--- src/rtl/alu_unit.sv ---
// Registered integer ALU: arithmetic and logical command sets with one-cycle latency.
// Error and status flags are recomputed on every issued operation, never held.
module alu_unit #(
    parameter int unsigned N  = 8,
    parameter int unsigned CW = 4
) (
    input  logic            CLK,
    input  logic            RST,
    input  logic            CE,
    input  logic [1:0]      INP_VALID,
    input  logic            MODE,
    input  logic [CW-1:0]   CMD,
    input  logic [N-1:0]    OPA,
    input  logic [N-1:0]    OPB,
    input  logic            CIN,
    output logic [2*N-1:0]  RES,
    output logic            COUT,
    output logic            OFLOW,
    output logic            G,
    output logic            L,
    output logic            E,
    output logic            ERR
);

    localparam int unsigned LW = $clog2(N);

    // Arithmetic commands
    localparam logic [CW-1:0] ArAdd    = CW'(0);
    localparam logic [CW-1:0] ArSub    = CW'(1);
    localparam logic [CW-1:0] ArAddCin = CW'(2);
    localparam logic [CW-1:0] ArSubCin = CW'(3);
    localparam logic [CW-1:0] ArIncA   = CW'(4);
    localparam logic [CW-1:0] ArDecA   = CW'(5);
    localparam logic [CW-1:0] ArIncB   = CW'(6);
    localparam logic [CW-1:0] ArDecB   = CW'(7);
    localparam logic [CW-1:0] ArCmp    = CW'(8);
    localparam logic [CW-1:0] ArMulInc = CW'(9);
    localparam logic [CW-1:0] ArMulShl = CW'(10);

    // Logical commands
    localparam logic [CW-1:0] LgAnd  = CW'(0);
    localparam logic [CW-1:0] LgNand = CW'(1);
    localparam logic [CW-1:0] LgOr   = CW'(2);
    localparam logic [CW-1:0] LgNor  = CW'(3);
    localparam logic [CW-1:0] LgXor  = CW'(4);
    localparam logic [CW-1:0] LgXnor = CW'(5);
    localparam logic [CW-1:0] LgNotA = CW'(6);
    localparam logic [CW-1:0] LgNotB = CW'(7);
    localparam logic [CW-1:0] LgShrA = CW'(8);
    localparam logic [CW-1:0] LgShlA = CW'(9);
    localparam logic [CW-1:0] LgShrB = CW'(10);
    localparam logic [CW-1:0] LgShlB = CW'(11);
    localparam logic [CW-1:0] LgRolA = CW'(12);
    localparam logic [CW-1:0] LgRorA = CW'(13);

    localparam logic [1:0] NeedA    = 2'b01;
    localparam logic [1:0] NeedB    = 2'b10;
    localparam logic [1:0] NeedBoth = 2'b11;

    logic [2*N-1:0] res_d, res_q;
    logic           cout_d, cout_q, oflow_d, oflow_q;
    logic           g_d, g_q, l_d, l_q, e_d, e_q, err_d, err_q;

    logic [N:0]     sum_ab, sum_abc, inc_a, inc_b, b_plus_cin;
    logic [N-1:0]   diff, diff_cin, dec_a, dec_b, a_shl, lo;
    logic [2*N-1:0] mul_inc, mul_shl;
    logic [LW-1:0]  amt;
    logic [N-1:0]   rol, ror;
    logic           rot_bad, illegal;
    logic [1:0]     need;

    always_comb begin
        sum_ab     = {1'b0, OPA} + {1'b0, OPB};
        sum_abc    = sum_ab + {{N{1'b0}}, CIN};
        b_plus_cin = {1'b0, OPB} + {{N{1'b0}}, CIN};
        inc_a      = {1'b0, OPA} + {{N{1'b0}}, 1'b1};
        inc_b      = {1'b0, OPB} + {{N{1'b0}}, 1'b1};
        diff       = OPA - OPB;
        diff_cin   = OPA - OPB - {{(N-1){1'b0}}, CIN};
        dec_a      = OPA - {{(N-1){1'b0}}, 1'b1};
        dec_b      = OPB - {{(N-1){1'b0}}, 1'b1};
        a_shl      = OPA << 1;
        mul_inc    = {{(N-1){1'b0}}, inc_a} * {{(N-1){1'b0}}, inc_b};
        mul_shl    = {{N{1'b0}}, a_shl} * {{N{1'b0}}, OPB};
        amt        = OPB[LW-1:0];
        rot_bad    = |(OPB >> LW);
        // A shift by N yields zero, which covers the amt == 0 case.
        rol        = (OPA << amt) | (OPA >> (N - amt));
        ror        = (OPA >> amt) | (OPA << (N - amt));
    end

    always_comb begin
        res_d   = '0;
        cout_d  = 1'b0;
        oflow_d = 1'b0;
        g_d     = 1'b0;
        l_d     = 1'b0;
        e_d     = 1'b0;
        err_d   = 1'b0;
        lo      = '0;
        need    = NeedBoth;
        illegal = 1'b0;

        if (MODE) begin
            case (CMD)
                ArAdd:    begin res_d = {{(N-1){1'b0}}, sum_ab};  cout_d = sum_ab[N];  end
                ArSub:    begin res_d = {{N{1'b0}}, diff};        oflow_d = OPA < OPB; end
                ArAddCin: begin res_d = {{(N-1){1'b0}}, sum_abc}; cout_d = sum_abc[N]; end
                ArSubCin: begin
                    res_d   = {{N{1'b0}}, diff_cin};
                    oflow_d = {1'b0, OPA} < b_plus_cin;
                end
                ArIncA: begin
                    need = NeedA; res_d = {{(N-1){1'b0}}, inc_a}; cout_d = inc_a[N];
                end
                ArDecA: begin
                    need = NeedA; res_d = {{N{1'b0}}, dec_a}; oflow_d = OPA == '0;
                end
                ArIncB: begin
                    need = NeedB; res_d = {{(N-1){1'b0}}, inc_b}; cout_d = inc_b[N];
                end
                ArDecB: begin
                    need = NeedB; res_d = {{N{1'b0}}, dec_b}; oflow_d = OPB == '0;
                end
                ArCmp: begin
                    g_d = OPA > OPB;
                    l_d = OPA < OPB;
                    e_d = OPA == OPB;
                end
                ArMulInc: res_d = mul_inc;
                ArMulShl: res_d = mul_shl;
                default:  illegal = 1'b1;
            endcase
        end else begin
            case (CMD)
                LgAnd:  lo = OPA & OPB;
                LgNand: lo = ~(OPA & OPB);
                LgOr:   lo = OPA | OPB;
                LgNor:  lo = ~(OPA | OPB);
                LgXor:  lo = OPA ^ OPB;
                LgXnor: lo = ~(OPA ^ OPB);
                LgNotA: begin need = NeedA; lo = ~OPA;      end
                LgNotB: begin need = NeedB; lo = ~OPB;      end
                LgShrA: begin need = NeedA; lo = OPA >> 1;  end
                LgShlA: begin need = NeedA; lo = OPA << 1;  end
                LgShrB: begin need = NeedB; lo = OPB >> 1;  end
                LgShlB: begin need = NeedB; lo = OPB << 1;  end
                LgRolA: begin lo = rol; illegal = rot_bad;  end
                LgRorA: begin lo = ror; illegal = rot_bad;  end
                default: illegal = 1'b1;
            endcase
            res_d = {{N{1'b0}}, lo};
        end

        // Idle beats report nothing; errors suppress every other output.
        if (INP_VALID == 2'b00 || illegal || (need & ~INP_VALID) != 2'b00) begin
            res_d   = '0;
            cout_d  = 1'b0;
            oflow_d = 1'b0;
            g_d     = 1'b0;
            l_d     = 1'b0;
            e_d     = 1'b0;
            err_d   = INP_VALID != 2'b00;
        end
    end

    always_ff @(posedge CLK) begin
        if (RST) begin
            res_q   <= '0;
            cout_q  <= 1'b0;
            oflow_q <= 1'b0;
            g_q     <= 1'b0;
            l_q     <= 1'b0;
            e_q     <= 1'b0;
            err_q   <= 1'b0;
        end else if (CE) begin
            res_q   <= res_d;
            cout_q  <= cout_d;
            oflow_q <= oflow_d;
            g_q     <= g_d;
            l_q     <= l_d;
            e_q     <= e_d;
            err_q   <= err_d;
        end
    end

    assign RES   = res_q;
    assign COUT  = cout_q;
    assign OFLOW = oflow_q;
    assign G     = g_q;
    assign L     = l_q;
    assign E     = e_q;
    assign ERR   = err_q;

endmodule

--- config.mk ---
export PLATFORM = ihp-sg13g2
export DESIGN_NAME = alu_unit
export DESIGN_NICKNAME = d
export VERILOG_FILES = /design/src/rtl/alu_unit.sv
export SDC_FILE = /design/constraint.sdc
export NUM_CORES = 1
export LEC_CHECK = 0
export BUFFER_PORTS_ARGS = -buffer_cell sg13g2_buf_1
export CAP_MARGIN = 30
export CORE_ASPECT_RATIO = 0.75
export CORE_UTILIZATION = 28
export DETAILED_ROUTE_END_ITERATION = 7
export GPL_TIMING_DRIVEN = 0
export HOLD_SLACK_MARGIN = 0.06
export SYNTH_ARGS = -nofsm -noshare
export SYNTH_HDL_FRONTEND = slang
export SYNTH_SLANG_ARGS = --single-unit
--- constraint.sdc ---
create_clock -name CLK -period 7.6 [get_ports CLK]
set_input_delay 0 -clock CLK [delete_from_list [all_inputs] [get_ports CLK]]
set_output_delay 0 -clock CLK [all_outputs]
set_load 0.005 [all_outputs]
==> summary.txt, run 1 <==
Final layout
  – Post-layout nets: 2,170
  – Layout overhead on the synthesized area: 8.35%
  – Share of cells above drive strength 1: 0.0490
  – Filler cells: 4,910
  – Diode insertion count for antenna repair: 0
  – Area of all placed cells without fillers: 0.0216 mm²
  – Share of the core filled with cells: 0.310
  – Finished Layout Cells: 2,143

Synth
  – Biggest area contributors in the synthesized netlist: sg13g2_xnor2_1 (11%), sg13g2_o21ai_1 (9.7%), sg13g2_nand2_1 (8.3%)
  – Share of Yosys cell area claimed by the top area cell type: 0.114
  – Number of synthesized register bits: 22
  – Most common cell in the netlist: sg13g2_nand2_1
  – Primary flip-flop cell chosen by synthesis mapping: sg13g2_dfrbpq_1
  – Top cell type by total area after synthesis: sg13g2_xnor2_1
  – Post-synth cell types: 39
  – Share of synthesized area occupied by flip-flops and latches: 0.0542
  – Mean instance size in the synthesized netlist: 10.3 µm²
  – Number of warnings issued by yosys: 1
  – Cell area after technology mapping: 0.0199 mm²
  – Post-Synthesis Cells: 1,941
  – Synth top cells by count: sg13g2_nand2_1 (227), sg13g2_nor2_1 (217), sg13g2_o21ai_1 (212), sg13g2_a21oi_1 (170), sg13g2_buf_1 (164)

Route
  – Metal4 wire len: 8590 µm
  – Final Routed Wirelength: 72,700 µm
  – Starting DRT DRC Count: 1,598
  – Number of vias per cell: 7.31
  – DRT Metal2 WL: 27,000 µm
  – DRC viols: 0
  – Total via count in the routed design: 15,700
  – Number of routed nets with antenna violations: 0
  – DR pass1 iterations: 5
  – Average wire per standard cell: 33.9 µm
  – Total length of routed Metal3 wires: 35,200 µm

Pwr
  – Leakage component of the power: 3060 nW
  – IR Drop Worst-Case VDD: 1820 µV
  – Power Density: 53.6 mW/mm²
  – PnR Total Power: 1.16 mW

Floorplanning
  – Top-level port count: 49
  – Number of rows created at floorplan: 60
  – Die height: 266 µm
  – Effective utilization at floorplan: 0.286
  – Chip Width: 343 µm
  – DIE AREA: 0.0912 mm²
  – Core Region: 0.0697 mm²
  – Tap cell count: 0

Placed design
  – Placed Instances: 2,135
  – Post-DP Area: 0.0213 mm²
  – # port buffers: 26
  – Post-placement setup slack: 2.89 ns
  – GPL Wtd Cong: 0.559
  – Detailed-placement wirelength estimate: 61,300 µm

STA
  – Worst-case clock skew: 0 ns
  – Remaining max-slew budget at the tightest pin: 0.813
  – FMAX: 0.211 GHz
  – Total count of hold-check failures in the final report: 0
  – Max-fanout violation count: 0
  – RSZ-0062 raised after global routing: false
  – TNS Setup: 0 ns
  – Final setup fails: 0
  – Final setup margin: 2.85 ns
  – Transition time at the pin with the least slew margin: 0.469 ns
  – Min Clock Period, post-route: 4.75 ns
  – Final cycle utilization of the critical path: 0.625
  – Worst hold slack across all endpoints: 0.186 ns
  – Total count of max-transition violations in the final report: 0

Global route
  – Initial antenna violation count: 0
  – Total Routing Usage GR: 0.101
  – Number of global-route vias before repair: 14,500
  – Maximum number of pins on one net before global-route repair: 9
  – Remaining global-route overflow: 0
  – Global-route wire length before repair: 107,000 µm

Setup path
  – Critical Path Fanout Max: 8
  – Levels on crit path: 29
  – Crit start category: primary input
  – Required time of the critical path: 7.61 ns
  – Type of element capturing the critical path: flip-flop
  – Worst setup path category: primary input to flip-flop
  – Worst reg2reg path endpoint: RES[14]$_SDFFE_PP0P_
  – Worst R2R Start: RES[14]$_SDFFE_PP0P_
  – Reg-to-reg setup timing slack: 7.04 ns
  – Max stage delay on crit path: 0.34 ns
  – Top cell family by delay on the critical path: buffers and inverters
  – Highest-delay cell along the critical path: sg13g2_xnor2_1
  – Number of buffers and inverters on the critical path: 10
  – CP arrival: 4.76 ns
  – Number of cells traversed by the worst register-to-register path: 3
  – Termination of the worst setup path: RES[14]$_SDFFE_PP0P_
  – Crit. Startpoint: OPA[2]

Clock tree
  – Clock tree root driver cell: sg13g2_buf_16
  – Worst-Skew Late Latency: 0.13 ns
  – Number of buffers added for setup after CTS: 0
  – Max Buffers Root-to-Sink: 2
  – Worst-path clk slew: 0.02 ns
  – Maximum level of the CTS H-tree: 2
  – Num CTS Buffers: 5
  – TritonCTS sink count: 22
  – Clock tree from TritonCTS: done

Hold path
  – Worst min path class: primary input to flip-flop

Run status
  – Outcome: complete, no violations

Flow run
  – Max-cap violations: 0
repair_timing:
action,4_1_cts,5_1_grt
hold buffers,1,0
resized for setup,0,0
endpoints found under the hold margin,2,0
how the worst min path moves through the flow:
stage                          end  slack [ns]    startpoint  depth (start not counted)
3_3_place_gp   RES[3]$_SDFFE_PP0P_        0.15           RST                          2
6_report          ERR$_SDFFE_PP0P_        0.19  INP_VALID[0]                          4
3_5_place_dp   RES[3]$_SDFFE_PP0P_        0.15           RST                          2
2_1_floorplan  RES[3]$_SDFFE_PP0P_        0.13           RST                          2
5_1_grt           ERR$_SDFFE_PP0P_        0.24  INP_VALID[0]                          4
4_1_cts           ERR$_SDFFE_PP0P_        0.19  INP_VALID[0]                          4
per-layer routing:
metal / vias to the layer above / global-route usage / part of all wire
Metal2: 7159 / 0.211 / 0.37
Metal4: 122 / 0.0109 / 0.12
Metal5: - / 0.00583 / 0.027
Metal1: 7047 / - / -
Metal3: 1340 / 0.179 / 0.48
tightest hold or removal path: stages:
cell            delay (ns)
sg13g2_buf_1          0.06
sg13g2_nor2_1         0.07
sg13g2_or3_1          0.09
sg13g2_a21oi_1        0.06
where the power goes:
part           switching (mW)  internal [mW]
combinational           0.530          0.327
sequential           0.000560          0.159
clock                  0.0396         0.0966
sequential cells by signal, indices dropped and copies added, names as in the netlist:
register / cells
OFLOW: 1
E: 1
RES: 16
ERR: 1
COUT: 1
L: 1
G: 1
logic make-up after synthesis:
kind of cell	Yosys count	synth area share
muxes	26	0.0267
and+or+nand+nor	850	0.360
xor gates and xnor gates	209	0.152
other	1	0.000365
DFF	22	0.0542
buffers and inverters	291	0.131
AOI/OAI and AO/OA	542	0.275
layout by cell type (no fill, tap or decap), drive strengths merged:
cell	n
a21o	24
a21oi	171
a221oi	62
a22oi	73
and2	64
and3	5
and4	7
buf	428
dfrbpq	22
dlygate4sd3	1
inv	43
mux2	23
mux4	3
nand2	228
nand2b	57
nand3	73
nand3b	8
nand4	25
nor2	223
nor2b	27
nor3	57
nor4	28
o21ai	212
or2	38
or3	7
or4	3
tiehi	22
xnor2	156
xor2	53
layout make-up:
cell class | count | area, µm² | area share
multi-input combinational | 1627 | 16200 | 0.752
buffer | 250 | 2380 | 0.110
timing repair buffer | 174 | 1270 | 0.0590
sequential | 22 | 1080 | 0.0500
clock buffer | 5 | 227 | 0.0105
inverter | 41 | 227 | 0.0105
tie | 22 | 160 | 0.00740
clock inverter | 2 | 10.9 | 0.000505
Power figures use the tool's default switching activity.
==> inputs of run 2 (changes only) <==
- ABC_AREA: default -> 1
- clock period: 7.6 -> 4.35 ns (I/O delays scaled with it)
==> run 2 against run 1 <==
Against the previous run: sequential power is 75% higher; critical path depth is 7 higher; clock skew stayed put; count of clock-buffer cells in the layout stayed put; combinational power is 36% higher; via count is 31% lower; sequential share of layout area is 1.7 points higher; first-iteration DRC count is 48% lower; die area is 21% lower; largest power group unchanged.
==> summary.txt, run 2 <==
Run status
  – Outcome: complete, no violations

Global route
  – Total Routing Usage GR: 0.0845
  – Initial antenna violation count: 0
  – Global-route wire length before repair: 70,700 µm
  – Maximum number of pins on one net before global-route repair: 9
  – Remaining global-route overflow: 0
  – Number of global-route vias before repair: 10,600

Clock tree
  – Max Buffers Root-to-Sink: 2
  – Num CTS Buffers: 5
  – TritonCTS sink count: 22
  – Clock tree root driver cell: sg13g2_buf_8
  – Hold buffer count at cts: 1
  – Worst-Skew Late Latency: 0.14 ns
  – Number of buffers added for setup after CTS: 0
  – Worst-path clk slew: 0.03 ns
  – Clock tree from TritonCTS: done
  – Post-CTS resize count: 0
  – Maximum level of the CTS H-tree: 2

Route
  – DRT Metal2 WL: 18,300 µm
  – Metal4 wire len: 3440 µm
  – Final Routed Wirelength: 47,400 µm
  – Number of vias per cell: 6.40
  – Starting DRT DRC Count: 830
  – DRC viols: 0
  – Total via count in the routed design: 10,900
  – Total length of routed Metal3 wires: 23,200 µm
  – Average wire per standard cell: 27.9 µm
  – DR pass1 iterations: 5
  – Number of routed nets with antenna violations: 0

Final layout
  – Most frequent cells in the layout: sg13g2_nand2_1 (308), sg13g2_inv_1 (201), sg13g2_nor2_1 (195)
  – Diode insertion count for antenna repair: 0
  – Finished Layout Cells: 1,700
  – Share of cells above drive strength 1: 0.0629
  – Filler cells: 3,804
  – Max reg flops: 16
  – Post-layout nets: 1,727
  – Layout overhead on the synthesized area: 5.72%
  – Commonest non-fill, non-tap cell in the layout: sg13g2_nand2_1

Synth
  – Number of warnings issued by yosys: 1
  – Mean instance size in the synthesized netlist: 9.49 µm²
  – Post-Synthesis Cells: 1,593
  – Post-synth cell types: 34
  – Primary flip-flop cell chosen by synthesis mapping: sg13g2_dfrbpq_1
  – Biggest area contributors in the synthesized netlist: sg13g2_nand2_1 (15%), sg13g2_xnor2_1 (10%), sg13g2_nor2_1 (9.4%)
  – Most common cell in the netlist: sg13g2_nand2_1
  – Synth top cells by count: sg13g2_nand2_1 (308), sg13g2_inv_1 (199), sg13g2_nor2_1 (195), sg13g2_a21oi_1 (134), sg13g2_nand3_1 (112)
  – Share of synthesized area occupied by flip-flops and latches: 0.0713
  – Cell area after technology mapping: 0.0151 mm²
  – Top cell type by total area after synthesis: sg13g2_nand2_1
  – Number of synthesized register bits: 22
  – Share of Yosys cell area claimed by the top area cell type: 0.148

STA
  – Final cycle utilization of the critical path: 0.792
  – FMAX: 0.290 GHz
  – Transition time at the pin with the least slew margin: 0.396 ns
  – Worst-case clock skew: 0 ns
  – Final setup fails: 0
  – Total count of max-transition violations in the final report: 0
  – RSZ-0062 raised after global routing: false
  – Min Clock Period, post-route: 3.44 ns
  – Total count of hold-check failures in the final report: 0
  – Remaining max-slew budget at the tightest pin: 0.842
  – Max-fanout violation count: 0
  – TNS Setup: 0 ns

Setup path
  – Type of element capturing the critical path: flip-flop
  – Dominant cell type by count on the critical path: sg13g2_nand2_2
  – Required time of the critical path: 4.37 ns
  – Number of buffers and inverters on the critical path: 7
  – Top cell family by delay on the critical path: simple AND/OR/NAND/NOR gates
  – CP arrival: 3.46 ns
  – Highest-delay cell along the critical path: sg13g2_buf_1
  – Max stage delay on crit path: 0.26 ns
  – Worst setup path category: primary input to flip-flop
  – Crit start category: primary input
  – Critical Path Fanout Max: 8

Placed design
  – GPL Wtd Cong: 0.567
  – Detailed-placement wirelength estimate: 40,700 µm
  – Placed Instances: 1,692
  – # port buffers: 27

Floorplanning
  – Tap cell count: 0
  – Chip Width: 303 µm
  – Number of rows created at floorplan: 52
  – Die height: 236 µm
  – Top-level port count: 49
  – DIE AREA: 0.0716 mm²
  – Effective utilization at floorplan: 0.287
  – Core Region: 0.0526 mm²

Pwr
  – IR Drop Worst-Case VDD: 4940 µV
  – Leakage component of the power: 2320 nW
  – PnR Total Power: 1.59 mW
  – Power Density: 99.5 mW/mm²

Flow run
  – Max-cap violations: 0

Hold path
  – Worst min path class: primary input to flip-flop
## run 2: changes by cell type in the layout (fill, tap and decap cells not counted), moves of 47 or more
cell	delta
sg13g2_a221oi_1	-47
sg13g2_and2_1	-51
sg13g2_buf_1	-209
sg13g2_inv_1	+160
sg13g2_nand2_1	+81
sg13g2_nor3_1	-47
sg13g2_o21ai_1	-120
sg13g2_xnor2_1	-47
## run 2: metal layers
| layer | track usage | up-vias | share of wire |
|---|---|---|---|
| Metal1 | - | 5296 | - |
| Metal5 | 0.0102 | - | 0.052 |
| Metal3 | 0.158 | 664 | 0.49 |
| Metal4 | 0.00274 | 147 | 0.073 |
| Metal2 | 0.166 | 4766 | 0.39 |
## run 2: cell families (layout without fill, tap and decap cells)
| family | Yosys count | in the layout | share of synthesized area |
|---|---|---|---|
| xor+xnor | 162 | 162 | 0.156 |
| other cells | 1 | 22 | 0.000480 |
| compound gates | 297 | 297 | 0.194 |
| mux | 1 | 1 | 0.00120 |
| buf+inv | 298 | 384 | 0.137 |
| simple gates | 812 | 812 | 0.441 |
| flops | 22 | 22 | 0.0713 |
## run 2: area by class of cell
cell class | instances | area (µm²) | share of cell area
Clock inverter | 2 | 10.9 | 0.000681
Sequential cell | 22 | 1080 | 0.0675
Clock buffer | 5 | 118 | 0.00738
Inverter | 209 | 1170 | 0.0730
Tie cell | 22 | 160 | 0.00999
Buffer | 89 | 904 | 0.0566
Multi-Input combinational cell | 1272 | 12000 | 0.748
Timing Repair Buffer | 79 | 582 | 0.0365
## run 2: final timing paths
check                         endpoint  slack [ns]  cells after the start                 from
setup / recovery  RES[15]$_SDFFE_PP0P_        0.91                     36               OPA[0]
hold / removal        ERR$_SDFFE_PP0P_        0.12                      4                   CE
setup reg to reg   RES[0]$_SDFFE_PP0P_        3.88                      2  RES[0]$_SDFFE_PP0P_
hold reg to reg    RES[3]$_SDFFE_PP0P_        0.30                      2  RES[3]$_SDFFE_PP0P_
## run 2: through the flow
stage	util	cell area, µm²	hold slack (ns)	worst slack, ns
final	0.303	16000	0.117	0.906
after global routing	0.303	16000	0.149	0.614
after floorplan	-	15300	0.140	1.75
after global placement	0.294	15500	0.158	1.36
after detailed placement	0.301	15800	0.170	0.871
after CTS	0.303	16000	0.111	1.01
## run 2: worst register-to-register path: stages (launching register included)
cell	delay, ns
sg13g2_dfrbpq_1	0.19
sg13g2_nand2_1	0.06
sg13g2_a21oi_1	0.09
## run 2: power breakdown
part | total, mW | internal, mW | switching, mW
registers | 0.280 | 0.279 | 0.00106
logic | 1.17 | 0.431 | 0.738
clock network | 0.140 | 0.0861 | 0.0519
==> inputs of run 3 (changes only) <==
- clock period: 4.35 -> 2.9 ns (I/O delays scaled with it)
==> run 3 against run 2 <==
Against the previous run: global-route usage about the same; largest cell class unchanged; worst hold slack is essentially flat; clock skew unchanged; power increased by 60%; largest power group unchanged; sequential share of layout area fell by 0.41 points; via count grew 2.6%; non-clock buffer count increased by 77; critical path type unchanged; routed wire length increased by 2.6%; final area grew 6.5%; register-to-register slack worse by 1.4 ns; critical endpoint unchanged.
==> summary.txt, run 3 (same netlist as run 2, synthesis figures left out) <==
Pwr
  – Power Density: 150 mW/mm²
  – Leakage component of the power: 2260 nW
  – IR Drop Worst-Case VDD: 8630 µV

Run status
  – Outcome: complete, no violations

Final layout
  – Commonest non-fill, non-tap cell in the layout: sg13g2_nand2_1
  – Most frequent cells in the layout: sg13g2_nand2_1 (274), sg13g2_inv_1 (197), sg13g2_nor2_1 (182)
  – Filler cells: 3,764
  – Max reg flops: 16
  – Layout overhead on the synthesized area: 12.6%
  – Diode insertion count for antenna repair: 0
  – Share of cells above drive strength 1: 0.107
  – Post-layout nets: 1,804

Floorplanning
  – Tap cell count: 0
  – Chip Width: 303 µm
  – Number of rows created at floorplan: 52
  – Effective utilization at floorplan: 0.287
  – Core Region: 0.0526 mm²
  – Top-level port count: 49
  – DIE AREA: 0.0716 mm²
  – Die height: 236 µm

Clock tree
  – Clock tree root driver cell: sg13g2_buf_8
  – TritonCTS sink count: 22
  – Max Buffers Root-to-Sink: 2
  – Num CTS Buffers: 5
  – Maximum level of the CTS H-tree: 2
  – Worst-Skew Late Latency: 0.14 ns
  – Worst-path clk slew: 0.03 ns
  – Clock tree from TritonCTS: done

Route
  – Number of routed nets with antenna violations: 0
  – DRT Metal2 WL: 19,000 µm
  – Metal4 wire len: 3750 µm
  – Number of vias per cell: 6.28
  – DR pass1 iterations: 5
  – Final Routed Wirelength: 48,600 µm
  – Total length of routed Metal3 wires: 23,700 µm
  – DRC viols: 0
  – Total via count in the routed design: 11,200
  – Starting DRT DRC Count: 959
  – Average wire per standard cell: 27.3 µm

STA
  – Remaining max-slew budget at the tightest pin: 0.860
  – Max-fanout violation count: 0
  – RSZ-0062 raised after global routing: true
  – Min Clock Period, post-route: 2.83 ns
  – Total count of max-transition violations in the final report: 0
  – Worst hold slack across all endpoints: 0.117 ns
  – Total count of hold-check failures in the final report: 0
  – Transition time at the pin with the least slew margin: 0.351 ns
  – Worst-case clock skew: 0 ns
  – Final setup fails: 0
  – FMAX: 0.354 GHz
  – TNS Setup: 0 ns
  – Final cycle utilization of the critical path: 0.975

Global route
  – Total Routing Usage GR: 0.0847
  – Global-route wire length before repair: 70,900 µm
  – Number of global-route vias before repair: 10,700
  – Maximum number of pins on one net before global-route repair: 9
  – Remaining global-route overflow: 0
  – Initial antenna violation count: 0

Setup path
  – Highest-delay cell along the critical path: sg13g2_xor2_1
  – Reg-to-reg setup timing slack: 2.43 ns
  – Worst setup path category: primary input to flip-flop
  – Number of cells traversed by the worst register-to-register path: 2
  – Max stage delay on crit path: 0.17 ns
  – Required time of the critical path: 2.92 ns
  – Dominant cell type by count on the critical path: sg13g2_nand2_2
  – Worst reg2reg path endpoint: RES[0]$_SDFFE_PP0P_
  – CP arrival: 2.84 ns
  – Type of element capturing the critical path: flip-flop
  – Worst R2R Start: RES[0]$_SDFFE_PP0P_
  – Critical Path Fanout Max: 8
  – Crit start category: primary input

Placed design
  – GPL Wtd Cong: 0.567
  – Detailed-placement wirelength estimate: 40,700 µm
  – # port buffers: 27

Flow run
  – Max-cap violations: 0

Hold path
  – Worst min-delay path startpoint: CE
  – Worst min path class: primary input to flip-flop
  – Worst min-delay path endpoint: ERR$_SDFFE_PP0P_
  – Min-Delay Path Depth: 4
-- run 3: worst max-delay path by stage --
| stage | start | to | slack, ns | depth (start not counted) |
|---|---|---|---|---|
| floorplan | OPB[1] | RES[15]$_SDFFE_PP0P_ | 0.30 | 31 |
| global placement | OPA[3] | RES[15]$_SDFFE_PP0P_ | -0.09 | 34 |
| detailed placement | OPA[0] | RES[15]$_SDFFE_PP0P_ | -0.58 | 36 |
| CTS | OPA[3] | RES[15]$_SDFFE_PP0P_ | 0.008 | 33 |
| global route | OPA[1] | RES[15]$_SDFFE_PP0P_ | -0.17 | 37 |
| finish | OPA[2] | RES[15]$_SDFFE_PP0P_ | 0.07 | 37 |
-- run 3: critical path: cells and delay by family --
kind / cells / cell delay [ns]
and+or+nand+nor: 28 / 1.98
buffers and inverters: 6 / 0.57
AOI/OAI and AO/OA: 2 / 0.14
xor gates and xnor gates: 1 / 0.17
-- run 3: timing repair --
| action | in CTS | in global routing |
|---|---|---|
| setup buffers | 11 | 67 |
| hold buffers | 1 | 0 |
| endpoints found under the setup margin | 8 | 9 |
| pin swaps | 11 | 71 |
| resized for setup | 21 | 76 |
| endpoints found under the hold margin | 2 | 0 |
-- run 3: through the flow --
stage	instance area (µm²)	cells	worst slack [ns]	power, mW	util
finish	17000	1777	0.0716	2.55	0.323
detailed placement	15800	1692	-0.579	2.15	0.301
CTS	16100	1711	0.00755	2.39	0.306
global placement	15500	1641	-0.0928	2.10	0.294
floorplan	15300	1614	0.296	1.75	-
global route	17000	1777	-0.170	2.73	0.323
-- run 3: per-layer routing --
layer / vias up / GRT usage / share of wire
Metal1: 5449 / - / -
Metal2: 4872 / 0.168 / 0.39
Metal3: 688 / 0.157 / 0.49
Metal4: 143 / 0.00268 / 0.077
Metal5: - / 0.0102 / 0.045
-- run 3: layout make-up --
cell class / instances / area (µm²) / area share
sequential: 22 / 1080 / 0.0633
timing repair buffer: 157 / 1310 / 0.0771
clock buffer: 5 / 118 / 0.00693
multi-input combinational: 1272 / 12200 / 0.715
clock inverter: 2 / 10.9 / 0.000640
buffer: 88 / 963 / 0.0566
inverter: 209 / 1200 / 0.0707
tie: 22 / 160 / 0.00938
-- run 3: power breakdown --
| part | internal (mW) | switching [mW] | total [mW] |
|---|---|---|---|
| registers | 0.418 | 0.00159 | 0.420 |
| logic | 0.741 | 1.18 | 1.92 |
| clock network | 0.129 | 0.0779 | 0.209 |
| total | 1.29 | 1.26 | 2.55 |
